<file path="src/rtl/bf_io_pkg.sv">
// bf_io_pkg: shared definitions for the brainfuck stdio bridge.
//   - TX FSM state encodings (legacy-compatible localparams) and the enum
//     built on them.
//   - ASCII constants used by the optional newline expansion
//     (enabled with `define BF_IO_CRLF_EN).
package bf_io_pkg;

  localparam logic [7:0] ASCII_LF = 8'h0A;
  localparam logic [7:0] ASCII_CR = 8'h0D;

  localparam logic [1:0] TX_IDLE = 2'd0;
  localparam logic [1:0] TX_SENT = 2'd1;
  localparam logic [1:0] TX_BUSY = 2'd2;

  typedef enum logic [1:0] {
    IDLE = TX_IDLE,
    SENT = TX_SENT,
    BUSY = TX_BUSY
  } tx_state_e;

endpackage

</file>
<file path="src/rtl/bf_sync_fifo.sv">
// bf_sync_fifo: single-clock circular-buffer FIFO with first-word
// fall-through output.
// Ports:
//   clk, reset  - clock, synchronous active-high reset
//   push, din   - write request and data (accepted when not full, or when
//                 full and a pop happens in the same cycle)
//   pop         - read request (ignored while empty)
//   dout        - current head, valid while !empty
//   full, empty - status flags
//   level       - occupancy, 0..DEPTH
module bf_sync_fifo #(
  parameter int unsigned WIDTH = 8,
  parameter int unsigned DEPTH = 16
) (
  input  logic                     clk,
  input  logic                     reset,
  input  logic                     push,
  input  logic                     pop,
  input  logic [WIDTH-1:0]         din,
  output logic [WIDTH-1:0]         dout,
  output logic                     full,
  output logic                     empty,
  output logic [$clog2(DEPTH):0]   level
);

  localparam int unsigned AW = $clog2(DEPTH);
  localparam logic [AW:0] LEVEL_FULL = DEPTH[AW:0];

  logic [WIDTH-1:0] mem [DEPTH];
  logic [AW-1:0]    wptr;
  logic [AW-1:0]    rptr;
  logic             do_push;
  logic             do_pop;

  assign empty   = (level == '0);
  assign full    = (level == LEVEL_FULL);
  assign do_pop  = pop && !empty;
  // A pop in the same cycle frees the slot the push needs.
  assign do_push = push && (!full || do_pop);
  assign dout    = mem[rptr];

  always_ff @(posedge clk) begin
    if (reset) begin
      wptr  <= '0;
      rptr  <= '0;
      level <= '0;
    end else begin
      if (do_push) wptr <= wptr + 1'b1;
      if (do_pop)  rptr <= rptr + 1'b1;
      case ({do_push, do_pop})
        2'b10:   level <= level + 1'b1;
        2'b01:   level <= level - 1'b1;
        default: level <= level;
      endcase
    end
  end

  always_ff @(posedge clk) begin
    if (do_push) mem[wptr] <= din;
  end

endmodule

</file>
<file path="src/rtl/bf_io_bridge.sv">
// bf_io_bridge: buffered stdio bridge between the brainfuck core and
// uart_tx / uart_rx. Single clock domain, synchronous active-high reset.
// Optional feature: `define BF_IO_CRLF_EN expands each transmitted LF into
// CR, LF.
// Ports:
//   stdout_data/stdout_en -> TX FIFO (low byte only); stdout_ready = not full
//   uart_tx_data/uart_tx_start/uart_tx_ready - handshake with uart_tx
//   uart_rx_data/uart_rx_valid -> RX FIFO
//   stdin_data/stdin_valid/stdin_rd - fall-through RX head for the core
//   rx_overflow - sticky, a received byte was dropped
//   tx_level    - TX FIFO occupancy
module bf_io_bridge
  import bf_io_pkg::*;
#(
  parameter int unsigned DATA_VALUE_WIDTH = 32,
  parameter int unsigned TX_DEPTH         = 16,
  parameter int unsigned RX_DEPTH         = 16
) (
  input  logic                          clk,
  input  logic                          reset,
  input  logic [DATA_VALUE_WIDTH-1:0]   stdout_data,
  input  logic                          stdout_en,
  output logic                          stdout_ready,
  output logic [7:0]                    uart_tx_data,
  output logic                          uart_tx_start,
  input  logic                          uart_tx_ready,
  input  logic [7:0]                    uart_rx_data,
  input  logic                          uart_rx_valid,
  output logic [7:0]                    stdin_data,
  output logic                          stdin_valid,
  input  logic                          stdin_rd,
  output logic                          rx_overflow,
  output logic [$clog2(TX_DEPTH):0]     tx_level
);

  tx_state_e state;
  logic [7:0] tx_head;
  logic       tx_full;
  logic       tx_empty;
  logic       tx_go;
  logic       tx_pop;
  logic       rx_full;
  logic       rx_empty;
  logic [$clog2(RX_DEPTH):0] rx_level_unused;
  logic       stdout_hi_unused;

  assign stdout_hi_unused = ^stdout_data[DATA_VALUE_WIDTH-1:8];
  assign stdout_ready     = !tx_full;
  assign stdin_valid      = !rx_empty;

  bf_sync_fifo #(.WIDTH(8), .DEPTH(TX_DEPTH)) u_tx_fifo (
    .clk   (clk),
    .reset (reset),
    .push  (stdout_en && stdout_ready),
    .pop   (tx_pop),
    .din   (stdout_data[7:0]),
    .dout  (tx_head),
    .full  (tx_full),
    .empty (tx_empty),
    .level (tx_level)
  );

  bf_sync_fifo #(.WIDTH(8), .DEPTH(RX_DEPTH)) u_rx_fifo (
    .clk   (clk),
    .reset (reset),
    .push  (uart_rx_valid),
    .pop   (stdin_rd),
    .din   (uart_rx_data),
    .dout  (stdin_data),
    .full  (rx_full),
    .empty (rx_empty),
    .level (rx_level_unused)
  );

  assign tx_go = (state == IDLE) && !tx_empty && uart_tx_ready;

`ifdef BF_IO_CRLF_EN
  logic cr_done;
  logic send_cr;

  // An LF head is sent twice through IDLE: first as CR (kept in the FIFO),
  // then as itself (popped).
  assign send_cr = (tx_head == ASCII_LF) && !cr_done;
  assign tx_pop  = tx_go && !send_cr;

  always_ff @(posedge clk) begin
    if (reset)      cr_done <= 1'b0;
    else if (tx_go) cr_done <= send_cr;
  end
`else
  assign tx_pop = tx_go;
`endif

  always_ff @(posedge clk) begin
    if (reset) begin
      state         <= IDLE;
      uart_tx_start <= 1'b0;
      uart_tx_data  <= '0;
    end else begin
      uart_tx_start <= 1'b0;
      case (state)
        IDLE: if (tx_go) begin
`ifdef BF_IO_CRLF_EN
          uart_tx_data  <= send_cr ? ASCII_CR : tx_head;
`else
          uart_tx_data  <= tx_head;
`endif
          uart_tx_start <= 1'b1;
          state         <= SENT;
        end
        SENT:    if (!uart_tx_ready) state <= BUSY;
        BUSY:    if (uart_tx_ready)  state <= IDLE;
        default: state <= IDLE;
      endcase
    end
  end

  always_ff @(posedge clk) begin
    if (reset)
      rx_overflow <= 1'b0;
    else if (uart_rx_valid && rx_full && !stdin_rd)
      rx_overflow <= 1'b1;
  end

endmodule

</file>
<file path="config.mk">
export PLATFORM = ihp-sg13g2
export DESIGN_NAME = bf_io_bridge
export DESIGN_NICKNAME = d
export VERILOG_FILES = /design/src/rtl/bf_io_pkg.sv /design/src/rtl/bf_sync_fifo.sv /design/src/rtl/bf_io_bridge.sv
export SDC_FILE = /design/constraint.sdc
export NUM_CORES = 1
export LEC_CHECK = 0
export BUFFER_PORTS_ARGS = -buffer_cell sg13g2_buf_2
export CORE_ASPECT_RATIO = 1.25
export CORE_MARGIN = 25
export CORE_UTILIZATION = 55
export DETAILED_ROUTE_END_ITERATION = 12
export PLACE_DENSITY = 0.91
export SETUP_SLACK_MARGIN = 0.15
export SYNTH_ARGS = -nofsm -noshare
export SYNTH_HDL_FRONTEND = slang
export SYNTH_HIERARCHICAL = 1
export SYNTH_SLANG_ARGS = --single-unit
</file>
<file path="constraint.sdc">
create_clock -name clk -period 1.6 [get_ports clk]
set_input_delay 0.16 -clock clk [delete_from_list [all_inputs] [get_ports clk]]
set_output_delay 0.16 -clock clk [all_outputs]
set_load 0.02 [all_outputs]
</file>
* Yosys cells after proc, flatten, opt, wreduce, memory -nomap -nowiden
Memories as Yosys holds them, arrays and structs flattened. A register that Yosys moved wholly into a read port is not among the register bits.
Cells that the tools add are included.
** Word-level totals
- Word-level logic and storage cells :: 68
- Bits in writable memories :: 256
- Memories kept :: 2
- Flip-flop bits (word level) :: 30
- Output and inout port bits :: 25
** Operators by class
- $add $sub $neg :: 8
- Reductions and logical operators :: 24
- Equality and inequality tests :: 11
- Bitwise logic cells :: 1
- Multiplexer cells :: 13
** Memories
- u_rx_fifo.mem :: depth 16, width 8, read ports 1, clocked after memory_dff 1, write ports 1, line bf_sync_fifo.sv:29 : logic [WIDTH-1:0] mem [DEPTH];
- u_tx_fifo.mem :: depth 16, width 8, read ports 1, clocked after memory_dff 1, write ports 1, line bf_sync_fifo.sv:29
** Operators with widths (count)
- one-hot mux 5 bit (2 select lines) :: 2
- adder 4 x 1 -> 4 bit, second input constant :: 4
- adder 5 x 1 -> 5 bit, second input constant :: 2
- equality test 5 bit, second input constant :: 2
- logical NOT 5 bit :: 2
- subtractor 5 x 1 -> 5 bit, second input constant :: 2
- logical AND 1 bit :: 9
- two-way mux 4 bit :: 2
- equality test 2 x 1 -> 1 bit, second input constant :: 3
- equality test 2 bit, second input constant :: 3
- two-way mux 2 bit :: 3
- one-hot mux 2 bit (3 select lines) :: 1
- logical NOT 1 bit :: 5
- two-way mux 1 bit :: 5
- inequality test 2 bit, second input constant :: 2
- nonzero test 2 bit :: 2
- AND reduction 3 bit :: 1
- logical NOT 2 bit :: 1
- logical OR 1 bit :: 2
- inequality test 2 x 1 -> 1 bit, second input constant :: 1
- AND reduction 2 bit :: 1
- OR reduction 2 bit :: 1
- NOT 1 bit :: 1

* Longest topological paths before layout
Gate-level depths: netlist of run 1.
- Depth after elaboration :: 9
- Mapped depth :: 14
- Mapped depth without buffers :: 9

* Modules after synthesis
Netlist of run 1, hierarchy kept.
** By module, submodules not included
- bf_sync_fifo :: area each 12655.4 sq um, cells an instance 466, instances 2
- bf_io_bridge :: area each 1050.5 sq um, cells an instance 53, instances 1

* Least setup slack after synthesis of run 1
OpenSTA, ideal clock, no wires.
- Kind :: register to register
- From :: register u_tx_fifo.level[3]
- To :: memory u_tx_fifo.mem[11][7]
- Clock period less this slack :: 1.687 ns
- Buffers on the path :: 4
- Data arrival time :: 1.565 ns
- Setup slack :: -0.087 ns
- Data required time :: 1.478 ns
- Cell stages (with the launch flop) :: 14
- Setup time :: 0.122 ns
- Cells stage by stage :: dfrbpq_1 buf_8 nor4_1 nand2_2 inv_1 nor3_2 buf_8 buf_8 nor3_2 nand3_1 and4_2 nand2b_1 buf_8 mux2_1
** On the way
- Cells in the longest elaborated chain, start to end :: 9
- Elaborated cells on any way between the ends :: 12
- Classes of those cells :: 1 x eq/ne; 2 x mux; 9 x reduce/logical
** RTL lines
- start, declared :: line bf_sync_fifo.sv:23 : output logic [$clog2(DEPTH):0] level
- start signal, assigned :: line bf_sync_fifo.sv:51 : 2'b10: level <= level + 1'b1;
- start signal, assigned :: line bf_sync_fifo.sv:52 : 2'b01: level <= level - 1'b1;
- start signal, assigned :: line bf_sync_fifo.sv:53 : default: level <= level;
- logical NOT 5 bit :: line bf_sync_fifo.sv:35 : assign empty = (level == '0);
- via tx_empty :: line bf_io_bridge.sv:39 : logic tx_empty;
- logical NOT 1 bit :: line bf_io_bridge.sv:75 : assign tx_go = (state == IDLE) && !tx_empty && uart_tx_ready;
- logical AND 1 bit (2 in series) :: line bf_io_bridge.sv:75
- via tx_go :: line bf_io_bridge.sv:40 : logic tx_go;
- logical AND 1 bit :: line bf_sync_fifo.sv:37 : assign do_pop = pop && !empty;
- logical OR 1 bit :: line bf_sync_fifo.sv:39 : assign do_push = push && (!full || do_pop);
- logical AND 1 bit :: line bf_sync_fifo.sv:39
- two-way mux 1 bit :: line bf_sync_fifo.sv:59 : if (do_push) mem[wptr] <= din;
- two-way mux 1 bit (implied by the code) :: line bf_sync_fifo.sv:59
- end, declared :: line bf_sync_fifo.sv:29
The timed path passes the listed nets, and every way through them passes these cells.

* Worst setup path after layout of run 1
- From :: register u_tx_fifo.level[1]
- To :: memory u_tx_fifo.mem[10][4]
** On the way
- Cells in the longest elaborated chain, start to end :: 9
- Elaborated cells on any way between the ends :: 12
- Classes of those cells :: 1 x eq/ne; 2 x mux; 9 x reduce/logical
** RTL lines (line)
- logical NOT 5 bit (*) :: bf_sync_fifo.sv:35
- via tx_empty :: bf_io_bridge.sv:39
- logical NOT 1 bit (*) :: bf_sync_fifo.sv:37, bf_io_bridge.sv:75
- logical AND 1 bit (2 in series) :: bf_io_bridge.sv:75
- logical AND 1 bit (*) :: bf_sync_fifo.sv:37
- logical OR 1 bit (*) :: bf_sync_fifo.sv:39
- logical AND 1 bit (*) :: bf_sync_fifo.sv:39
- two-way mux 1 bit (*) :: bf_sync_fifo.sv:59
- two-way mux 1 bit (implied by the code) (*) :: bf_sync_fifo.sv:59
Mark *: on every way through the listed nets, which the timed path passes. The rest lies on a longest branch.

==> results.json, run 1 <==
{
  "clock_skew_ns": 0.008384,
  "clockRootBuffer": "buf_8",
  "area_delta_synth_final_pct": 18.80,
  "multi_input_area_um2": 10090,
  "seq_area_frac_synth_pct": 56.12,
  "finalHoldViolCount": 0,
  "drive_gt1_share_pct": 14.85,
  "path_class": "flip-flop to flip-flop",
  "grt-ovfl-total": 0,
  "grt_max_degree": 9,
  "clockBufferDepth": 3,
  "grt_pass1_vias": 8984,
  "finalCritPeriodShare_pct": 91.73,
  "required_ns": 1.78,
  "holdCritStartpoint": "stdout_data[4]",
  "worstMarginPinSlew_ns": 0.4310,
  "grtUsageTotal_pct": 7.224,
  "antenna_left": 0,
  "wl_per_cell_um": 30.22,
  "reg2reg_from": "u_tx_fifo/level[1]$_SDFFE_PP0P_",
  "rows": 64,
  "hpwl_um": 29830,
  "die_h_um": 294.8,
  "vias": 8411,
  "status": "finished, final reports clean",
  "post-route-cell-area_um2": 31320,
  "p_leak_nw": 1257,
  "tritoncts": "done",
  "rsz0062_at_grt": "true",
  "grtUsagemetal3_pct": 9.454,
  "die_x_um": 245.8,
  "taps": 0,
  "drv_cap": 0,
  "io_buffer_count": 46,
  "crit_path_max_incr_delay_ns": 0.20,
  "report.final.slew_viol_count": 0,
  "gp_congestion": 0.4590,
  "p_per_area_nw_per_um2": 668.6,
  "crit_slowest_cell": "mux2_1",
  "relSlewSlack_pct": 82.81,
  "setup_tns_ns": 0,
  "placed_cell_area_um2": 28360,
  "drv_fanout": 0,
  "post-route-util_pct": 66.27,
  "metal4_usage_pct": 0.09628,
  "remaining_drc_errors": 0,
  "start_util_pct": 55.78,
  "syn_area_um2": 26360,
  "ys_types": 36,
  "ios": 71,
  "coreArea_um2": 47260,
  "hold_path_class": "input port to flip-flop",
  "endpoint_kind": "flip-flop",
  "crit_path_start": "u_tx_fifo/level[1]$_SDFFE_PP0P_",
  "max_freq_mhz": 681.3,
  "crit_fanout": 8,
  "cts.htree.levels": 3,
  "dr.pass1.iters": 4,
  "clk_latency_ns": 0.31,
  "vdd_drop_max_mv": 8.695,
  "antenna_found_initial": 0,
  "register_area_um2": 14810,
  "crit_path_start_kind": "flip-flop",
  "avgSynthCellArea_um2": 26.76,
  "cts_buffers": 47,
  "nFillCells": 1936,
  "nNetsFinal": 1439,
  "drt_wl_total_um": 42120,
  "cp_cell_sequence": "nor4_2, nand2_2, inv_2, nor3_2, nor3_2, nand3_1, and4_2, nand2_2, mux2_1",
  "finalSetupViolations": 0,
  "die-area_um2": 72460,
  "ys_warn_count": 5,
  "clk_pin_slew_ns": 0.02,
  "final.min_clock_period_ns": 1.468,
  "vias_per_cell": 6.034,
  "synth_seq_cells": 302,
  "diodes": 0,
  "grt_pass1_wl_um": 62710,
  "cts.sinks": 302,
  "use_metal2_pct": 20.68,
  "drtIter0Drc": 475,
  "critPathArrivalTime_ns": 1.64,
  "grt_busiest_layer": "Metal2",
  "synthCells": 985
}
[metrics by stage]
| stage | setup slack (ns) | hold WS (ns) | power [mW] | std cells |
|---|---|---|---|---|
| after floorplan | 0.04392 | 0.2187 | 14.03 | 1284 |
| after global placement | 0.06137 | 0.2788 | 14.43 | 1317 |
| after detailed placement | 0.01451 | 0.2971 | 14.53 | 1317 |
| after CTS | 0.08406 | 0.02742 | 20.79 | 1379 |
| after global routing | 0.02356 | 0.01642 | 21.53 | 1394 |
| final | 0.1323 | 0.04892 | 20.94 | 1394 |
[flip-flops by register name, summed over array words and instances (netlist names), named ones only]
| signal | count |
|---|---|
| u_tx_fifo/wptr | 4 |
| uart_tx_start | 1 |
| u_tx_fifo/mem | 128 |
| state | 2 |
| rx_overflow | 1 |
| uart_tx_data | 8 |
| u_rx_fifo/level | 5 |
| u_tx_fifo/level | 5 |
| u_rx_fifo/mem | 128 |
| u_rx_fifo/wptr | 4 |
| u_tx_fifo/rptr | 4 |
| u_rx_fifo/rptr | 4 |
[final timing paths]
path	endpoint	slack, ns	cells after the start
setup / recovery	u_tx_fifo/mem[10][4]$_DFFE_PP_	0.13	9
hold / removal	u_tx_fifo/mem[0][4]$_DFFE_PP_	0.05	2
setup reg to reg	u_tx_fifo/mem[10][4]$_DFFE_PP_	0.13	9
hold reg to reg	rx_overflow$_SDFFE_PP0P_	0.30	2
[synthesized netlist by cell type, drive strengths merged]
master | count | share of area (%)
xnor2 | 11 | 0.61
a22oi | 2 | 0.082
mux2 | 270 | 19
a221oi | 2 | 0.11
nand2b | 11 | 0.40
nand3 | 10 | 0.34
and3 | 4 | 0.19
inv | 12 | 0.25
tiehi | 3 | 0.083
mux4 | 80 | 12
nor2b | 30 | 1.1
nor4 | 4 | 0.25
nor2 | 49 | 1.5
and4 | 2 | 0.12
nand2 | 20 | 0.58
or4 | 4 | 0.23
dfrbpq | 302 | 56
nand4 | 8 | 0.33
o21ai | 8 | 0.28
nor3 | 11 | 0.46
or3 | 2 | 0.11
a21oi | 13 | 0.45
xor2 | 12 | 0.66
buf | 115 | 5.7
[kinds of logic (layout without fill, tap and decap cells)]
family / Yosys count / in the layout / share of synthesized area, %
XOR/XNOR: 23 / 23 / 1.266
AO/OA/AOI/OAI: 25 / 25 / 0.9151
flip-flops: 302 / 302 / 56.12
other: 3 / 302 / 0.08259
AND/OR/NAND/NOR: 155 / 155 / 5.541
multiplexers: 350 / 350 / 30.15
buffers and inverters: 127 / 237 / 5.926
[critical path: cells and delay by family (launching register included)]
kind,cells,cell delay (ns)
buffers and inverters,1,0.04
muxes,1,0.20
and+or+nand+nor,7,0.91
DFF,1,0.19
[cells in the final DEF, fill, tap and decap left out, types with 3 or more instances in the layout]
| cell type | instances |
|---|---|
| tiehi | 302 |
| dfrbpq_1 | 296 |
| mux2_1 | 270 |
| mux4_1 | 80 |
| buf_1 | 73 |
| buf_2 | 59 |
| buf_16 | 46 |
| buf_8 | 37 |
| nor2_1 | 36 |
| nor2b_1 | 25 |
| nor2_2 | 13 |
| xor2_1 | 12 |
| inv_1 | 11 |
| xnor2_1 | 11 |
| a21oi_1 | 11 |
| nand2_2 | 10 |
| nand2_1 | 10 |
| nand3_1 | 10 |
| nor3_1 | 8 |
| buf_4 | 8 |
| nand4_1 | 8 |
| o21ai_1 | 8 |
| nand2b_1 | 7 |
| dfrbpq_2 | 6 |
| nor2b_2 | 5 |
| nand2b_2 | 4 |
| nor4_2 | 4 |
| nor3_2 | 3 |
[final cells by class]
class                      instances  share of cell area [%]
sequential                       302                   47.27
multi-input combinational        553                   32.22
tie                              302                   6.998
timing repair buffer             175                   6.801
clock buffer                      49                   6.471
inverter                          12                  0.2144
clock inverter                     1                 0.02317
[per-layer routing]
| layer | wire length, um | vias to the layer above |
|---|---|---|
| Metal5 | 8 | - |
| Metal4 | 1204 | 2 |
| Metal3 | 14900 | 172 |
| Metal2 | 26020 | 3861 |
| Metal1 | - | 4376 |
[power breakdown]
part	internal [mW]	switching, mW	total (mW)
Clock	4.03	2.13	6.17
Sequential	11.4	0.365	11.7
Combinational	1.78	1.28	3.06
Total	17.2	3.78	20.9
[what timing repair did]
item | CTS | global route
setup endpoints to repair | 141 | 206
endpoints found under the hold margin | 2 | 0
gates resized for setup | 36 | 42
hold buffers | 1 | 0
pin swaps | 5 | 13
setup buffers | 11 | 15
Power figures use the tool's default switching activity.
==> run 2, diff against run 1 <==
==> constraint.sdc (replaced) <==
create_clock -name clk -period 1.6 [get_ports clk]
set_input_delay 0.16 -clock clk [delete_from_list [all_inputs] [get_ports clk]]
set_output_delay 0.16 -clock clk [all_outputs]
set_load 0.1 [all_outputs]
==> results.json, run 2 (synthesized netlist as in run 1, its figures left out) <==
{
  "drv_fanout": 0,
  "ios": 71,
  "reg.largest.list": "u_rx_fifo/mem (128), u_tx_fifo/mem (128), uart_tx_data (8)",
  "grt_max_degree": 9,
  "cts.sinks": 302,
  "critPathArrivalTime_ns": 1.39,
  "drtIter0Drc": 415,
  "final.min_clock_period_ns": 1.547,
  "vias_per_cell": 6.120,
  "finalCritPeriodShare_pct": 96.70,
  "vdd_drop_max_mv": 11.46,
  "io_buffer_count": 46,
  "final_cell_mix": "tiehi, dfrbpq_1, mux2_1, mux4_1, buf_1",
  "start_util_pct": 55.78,
  "p_clk_share_pct": 28.1,
  "timing.final.ws_setup_ns": 0.05278,
  "p_leak_nw": 1242,
  "rows": 64,
  "placed_cell_area_um2": 28640,
  "die_x_um": 245.8,
  "mostFrequentLayoutCell": "tiehi",
  "p_per_area_nw_per_um2": 692.6,
  "hold_path_class": "input port to flip-flop",
  "grtUsageTotal_pct": 7.618,
  "area_delta_synth_final_pct": 20.26,
  "finalHoldViolCount": 0,
  "switching_power_mw": 4.497,
  "max_freq_mhz": 646.3,
  "status": "finished, final reports clean",
  "clockRootBuffer": "buf_8",
  "path_class": "flip-flop to primary output",
  "dp_slack_ns": -0.007026,
  "clk_pin_slew_ns": 0.03,
  "report.final.slew_viol_count": 0,
  "drt_wl_total_um": 44160,
  "wl_per_cell_um": 31.47,
  "clock_skew_ns": 0.006671,
  "reg2reg_depth": 10,
  "tritoncts": "done",
  "nFillCells": 1924,
  "clockBufferDepth": 3,
  "pwr-share-comb_pct": 18.4,
  "hpwl_um": 29840,
  "die-area_um2": 72460,
  "rsz0062_at_grt": "true",
  "antenna_left": 0,
  "grt_pass1_vias": 9035,
  "required_ns": 1.44,
  "endpoint": "stdin_data[2]",
  "post-route-cell-area_um2": 31700,
  "vias": 8587,
  "crit_path_start_kind": "flip-flop",
  "cts.htree.levels": 3,
  "drv_cap": 0,
  "r2r_slack_ns": 0.07,
  "nNetsFinal": 1448,
  "dr.pass1.iters": 4,
  "endpoint_kind": "primary output",
  "reg2reg_from": "u_tx_fifo/level[2]$_SDFFE_PP0P_",
  "cts_buffers": 47,
  "finalSetupViolations": 0,
  "p_sw_share_pct": 20.48,
  "r2r-end": "u_tx_fifo/mem[8][0]$_DFFE_PP_",
  "taps": 0,
  "diodes": 0,
  "grt-ovfl-total": 0,
  "coreArea_um2": 47260,
  "gp_congestion": 0.4588,
  "die_h_um": 294.8,
  "clk_latency_ns": 0.31,
  "worstMarginPinSlew_ns": 0.4454,
  "relSlewSlack_pct": 82.24,
  "crit_fanout": 6,
  "remaining_drc_errors": 0,
  "post-route-util_pct": 67.08,
  "seqPwrFrac_pct": 53.4,
  "internal_power_mw": 17.46,
  "antenna_found_initial": 0,
  "grt_pass1_wl_um": 64970,
  "drive_gt1_share_pct": 15.11
}
run 2: stage by stage:
| stage | total power, mW | hold WS, ns | std cells | TNS (ns) |
|---|---|---|---|---|
| global placement | 15.49 | 0.2797 | 1311 | 0 |
| finish | 21.96 | 0.05922 | 1403 | 0 |
| CTS | 21.83 | 0.02820 | 1384 | 0 |
| global route | 22.57 | 0.02776 | 1403 | -0.07471 |
| detailed placement | 15.58 | 0.2836 | 1311 | -0.02885 |
| floorplan | 14.62 | 0.2187 | 1284 | -9.216 |
run 2: final cells by class:
cell class              count  area, um^2  area share, %
clock buffers              49        2027          6.393
clock inverters             1       7.258        0.02289
inverters                  12       68.95         0.2175
multi-input cells         553       10080          31.79
flip-flops and latches    302       14810          46.72
tie cells                 302        2192          6.914
repair buffers            184        2518          7.944
run 2: repair_timing:
item                                    4_1_cts  5_1_grt
setup buffers                                22       19
pin swaps                                     7       13
hold buffers                                  1        0
gates resized for setup                      42       36
hold endpoints to repair                      1        0
endpoints found under the setup margin      146      195
run 2: routing by layer:
layer | track usage [%] | vias up | routed length [um]
Metal5 | 0 | - | 0
Metal4 | 0 | 0 | 1087
Metal3 | 9.947 | 170 | 15270
Metal2 | 21.93 | 4016 | 27800
Metal1 | - | 4401 | -
run 2: worst min path at each step:
stage	start	end	slack (ns)	cells after the start
finish	stdout_data[3]	u_tx_fifo/mem[0][3]$_DFFE_PP_	0.06	2
detailed placement	rx_overflow$_SDFFE_PP0P_	rx_overflow$_SDFFE_PP0P_	0.28	2
CTS	stdout_data[3]	u_tx_fifo/mem[0][3]$_DFFE_PP_	0.03	2
global placement	rx_overflow$_SDFFE_PP0P_	rx_overflow$_SDFFE_PP0P_	0.28	2
global route	stdout_data[3]	u_tx_fifo/mem[0][3]$_DFFE_PP_	0.03	2
floorplan	uart_tx_ready	state[1]$_SDFFE_PP0P_	0.22	1
run 2: power groups by stage:
stage                     clock (mW)  combinational, mW  sequential [mW]
after floorplan                    0               2.72             11.9
after global placement             0               3.73             11.8
after detailed placement           0               3.78             11.8
after CTS                       6.22               3.89             11.7
after global routing            6.48               4.29             11.8
final                           6.18               4.05             11.7
run 2: critical path, cell delays in order (launching register included):
cell and delay [ns]:
dfrbpq_2 0.22, buf_16 0.10, buf_1 0.09, buf_8 0.08
mux4_1 0.21, mux4_1 0.25, buf_16 0.12
==> run 3, diff against run 2 <==
--- a/config.mk
+++ b/config.mk
@@ -11,7 +11,6 @@
 export CORE_UTILIZATION = 55
 export DETAILED_ROUTE_END_ITERATION = 12
 export PLACE_DENSITY = 0.91
-export SETUP_SLACK_MARGIN = 0.15
 export SYNTH_ARGS = -nofsm -noshare
 export SYNTH_HDL_FRONTEND = slang
 export SYNTH_HIERARCHICAL = 1
==> results.json, run 3 (synthesized netlist as in run 1, its figures left out) <==
{
  "grt_pass1_vias": 9048,
  "finalHoldViolCount": 0,
  "die-area_um2": 72460,
  "metal4_usage_pct": 0.06619,
  "wl_per_cell_um": 30.43,
  "p_clk_share_pct": 28.5,
  "crit_path_max_incr_delay_ns": 0.26,
  "antenna_found_initial": 0,
  "remaining_drc_errors": 0,
  "hpwl_um": 29780,
  "cp_cell_sequence": "buf_1, buf_8, mux4_1, mux4_1, buf_8",
  "critPathArrivalTime_ns": 1.39,
  "required_ns": 1.44,
  "seqPwrFrac_pct": 54.0,
  "drtIter0Drc": 459,
  "finalCritPeriodShare_pct": 97.12,
  "vias": 8335,
  "drt_wl_total_um": 42050,
  "mostFrequentLayoutCell": "tiehi",
  "post-route-cell-area_um2": 31000,
  "hold_path_class": "input port to flip-flop",
  "grt_max_degree": 9,
  "clk_pin_slew_ns": 0.03,
  "tritoncts": "done",
  "cts.sinks": 302,
  "finalSetupViolations": 0,
  "diodes": 0,
  "antenna_left": 0,
  "reg.largest.list": "u_rx_fifo/mem (128), u_tx_fifo/mem (128), uart_tx_data (8)",
  "crit_fanout": 5,
  "drive_gt1_share_pct": 12.66,
  "grt_busiest_layer": "Metal2",
  "final_cell_mix": "tiehi, dfrbpq_1, mux2_1, mux4_1, buf_1",
  "worstMarginPinSlew_ns": 0.4762,
  "placed_cell_area_um2": 28610,
  "coreArea_um2": 47260,
  "max_freq_mhz": 643.6,
  "drv_fanout": 0,
  "clock_skew_ns": 0.006888,
  "grt-ovfl-total": 0,
  "io_buffer_count": 46,
  "vdd_drop_max_mv": 6.535,
  "switching_power_mw": 4.418,
  "internal_power_mw": 17.29,
  "crit_slowest_cell": "mux4_1",
  "dp_slack_ns": 0.02207,
  "ios": 71,
  "p_sw_share_pct": 20.35,
  "drv_cap": 0,
  "clockBufferDepth": 3,
  "timing.final.ws_setup_ns": 0.04614,
  "use_metal2_pct": 21.66,
  "gp_congestion": 0.4628,
  "p_leak_nw": 1266,
  "report.final.slew_viol_count": 0,
  "taps": 0,
  "die_x_um": 245.8,
  "crit_path_start_kind": "flip-flop",
  "final.min_clock_period_ns": 1.554,
  "grtUsageTotal_pct": 7.533,
  "die_h_um": 294.8,
  "start_util_pct": 55.78,
  "relSlewSlack_pct": 81.01,
  "nFillCells": 1987,
  "clockRootBuffer": "buf_8",
  "status": "finished, final reports clean",
  "nNetsFinal": 1427,
  "clk_latency_ns": 0.31,
  "post-route-util_pct": 65.58,
  "pwr-share-comb_pct": 17.5,
  "rows": 64,
  "area_delta_synth_final_pct": 17.58,
  "whs_ns": 0.04061,
  "p_per_area_nw_per_um2": 700.3,
  "setup_tns_ns": 0,
  "rsz0062_at_grt": "true",
  "cts_buffers": 47,
  "path_class": "flip-flop to primary output",
  "grtUsagemetal3_pct": 9.812,
  "vias_per_cell": 6.031,
  "endpoint_kind": "primary output",
  "cts.htree.levels": 3,
  "grt_pass1_wl_um": 64390,
  "dr.pass1.iters": 4
}
## run 3: cell types whose count changed in the layout (fill, tap and decap cells not counted), moves of 3 or more
cell,previous run,this run
nor2b_1,25,28
nor2_1,37,40
nand2_2,11,5
nand2_1,9,15
buf_16,54,49
buf_2,54,57
nor2b_2,5,2
nor2_2,12,9
buf_8,40,21
## run 3: worst paths after layout
path              slack [ns]                       startpoint  cells after the start                            end
hold reg to reg         0.30         rx_overflow$_SDFFE_PP0P_                      2       rx_overflow$_SDFFE_PP0P_
setup reg to reg        0.09  u_tx_fifo/level[2]$_SDFFE_PP0P_                     12  u_tx_fifo/mem[7][6]$_DFFE_PP_
setup / recovery        0.05                        flip-flop                      5                  stdin_data[4]
hold / removal          0.04                            reset                      2          state[1]$_SDFFE_PP0P_
## run 3: per-stage QoR
step / power [mW] / std cells
floorplan: 14.62 / 1284
finish: 21.71 / 1382
global placement: 15.43 / 1316
detailed placement: 15.52 / 1316
CTS: 21.71 / 1369
global route: 22.29 / 1382
## run 3: power groups by stage
stage / Sequential [mW] / Clock, mW / Combinational (mW)
after CTS: 11.7 / 6.20 / 3.78
final: 11.7 / 6.18 / 3.81
after global routing: 11.8 / 6.47 / 4.04
after global placement: 11.8 / 0 / 3.67
after detailed placement: 11.8 / 0 / 3.72
after floorplan: 11.9 / 0 / 2.72
## run 3: worst max-delay path, delay by kind of cell (launching register included)
| kind | cells | cell delay [ns] |
|---|---|---|
| buffers and inverters | 3 | 0.35 |
| flip-flops | 1 | 0.25 |
| multiplexers | 2 | 0.48 |
## run 3: area by class of cell
class / count / area (um^2) / share of cell area (%)
Clock inverter: 1 / 7.258 / 0.02342
Inverter: 12 / 68.95 / 0.2224
Sequential cell: 302 / 14810 / 47.77
Clock buffer: 49 / 2027 / 6.539
Multi-Input combinational cell: 553 / 10010 / 32.29
Timing Repair Buffer: 163 / 1885 / 6.082
Tie cell: 302 / 2192 / 7.071
## run 3: per-layer routing
layer / vias to the layer above / part of all wire (%) / wire [um]
Metal1: 4364 / - / -
Metal2: 3893 / 63 / 26380
Metal3: 78 / 36 / 15190
Metal4: 0 / 1.1 / 482
Metal5: - / 0 / 0
## run 3: what timing repair did
action,in CTS,in global routing
hold buffers,1,0
pin swaps,0,4
setup buffers,2,16
setup endpoints to repair,8,113
resized for setup,11,19
hold endpoints to repair,1,0
cloned,0,0
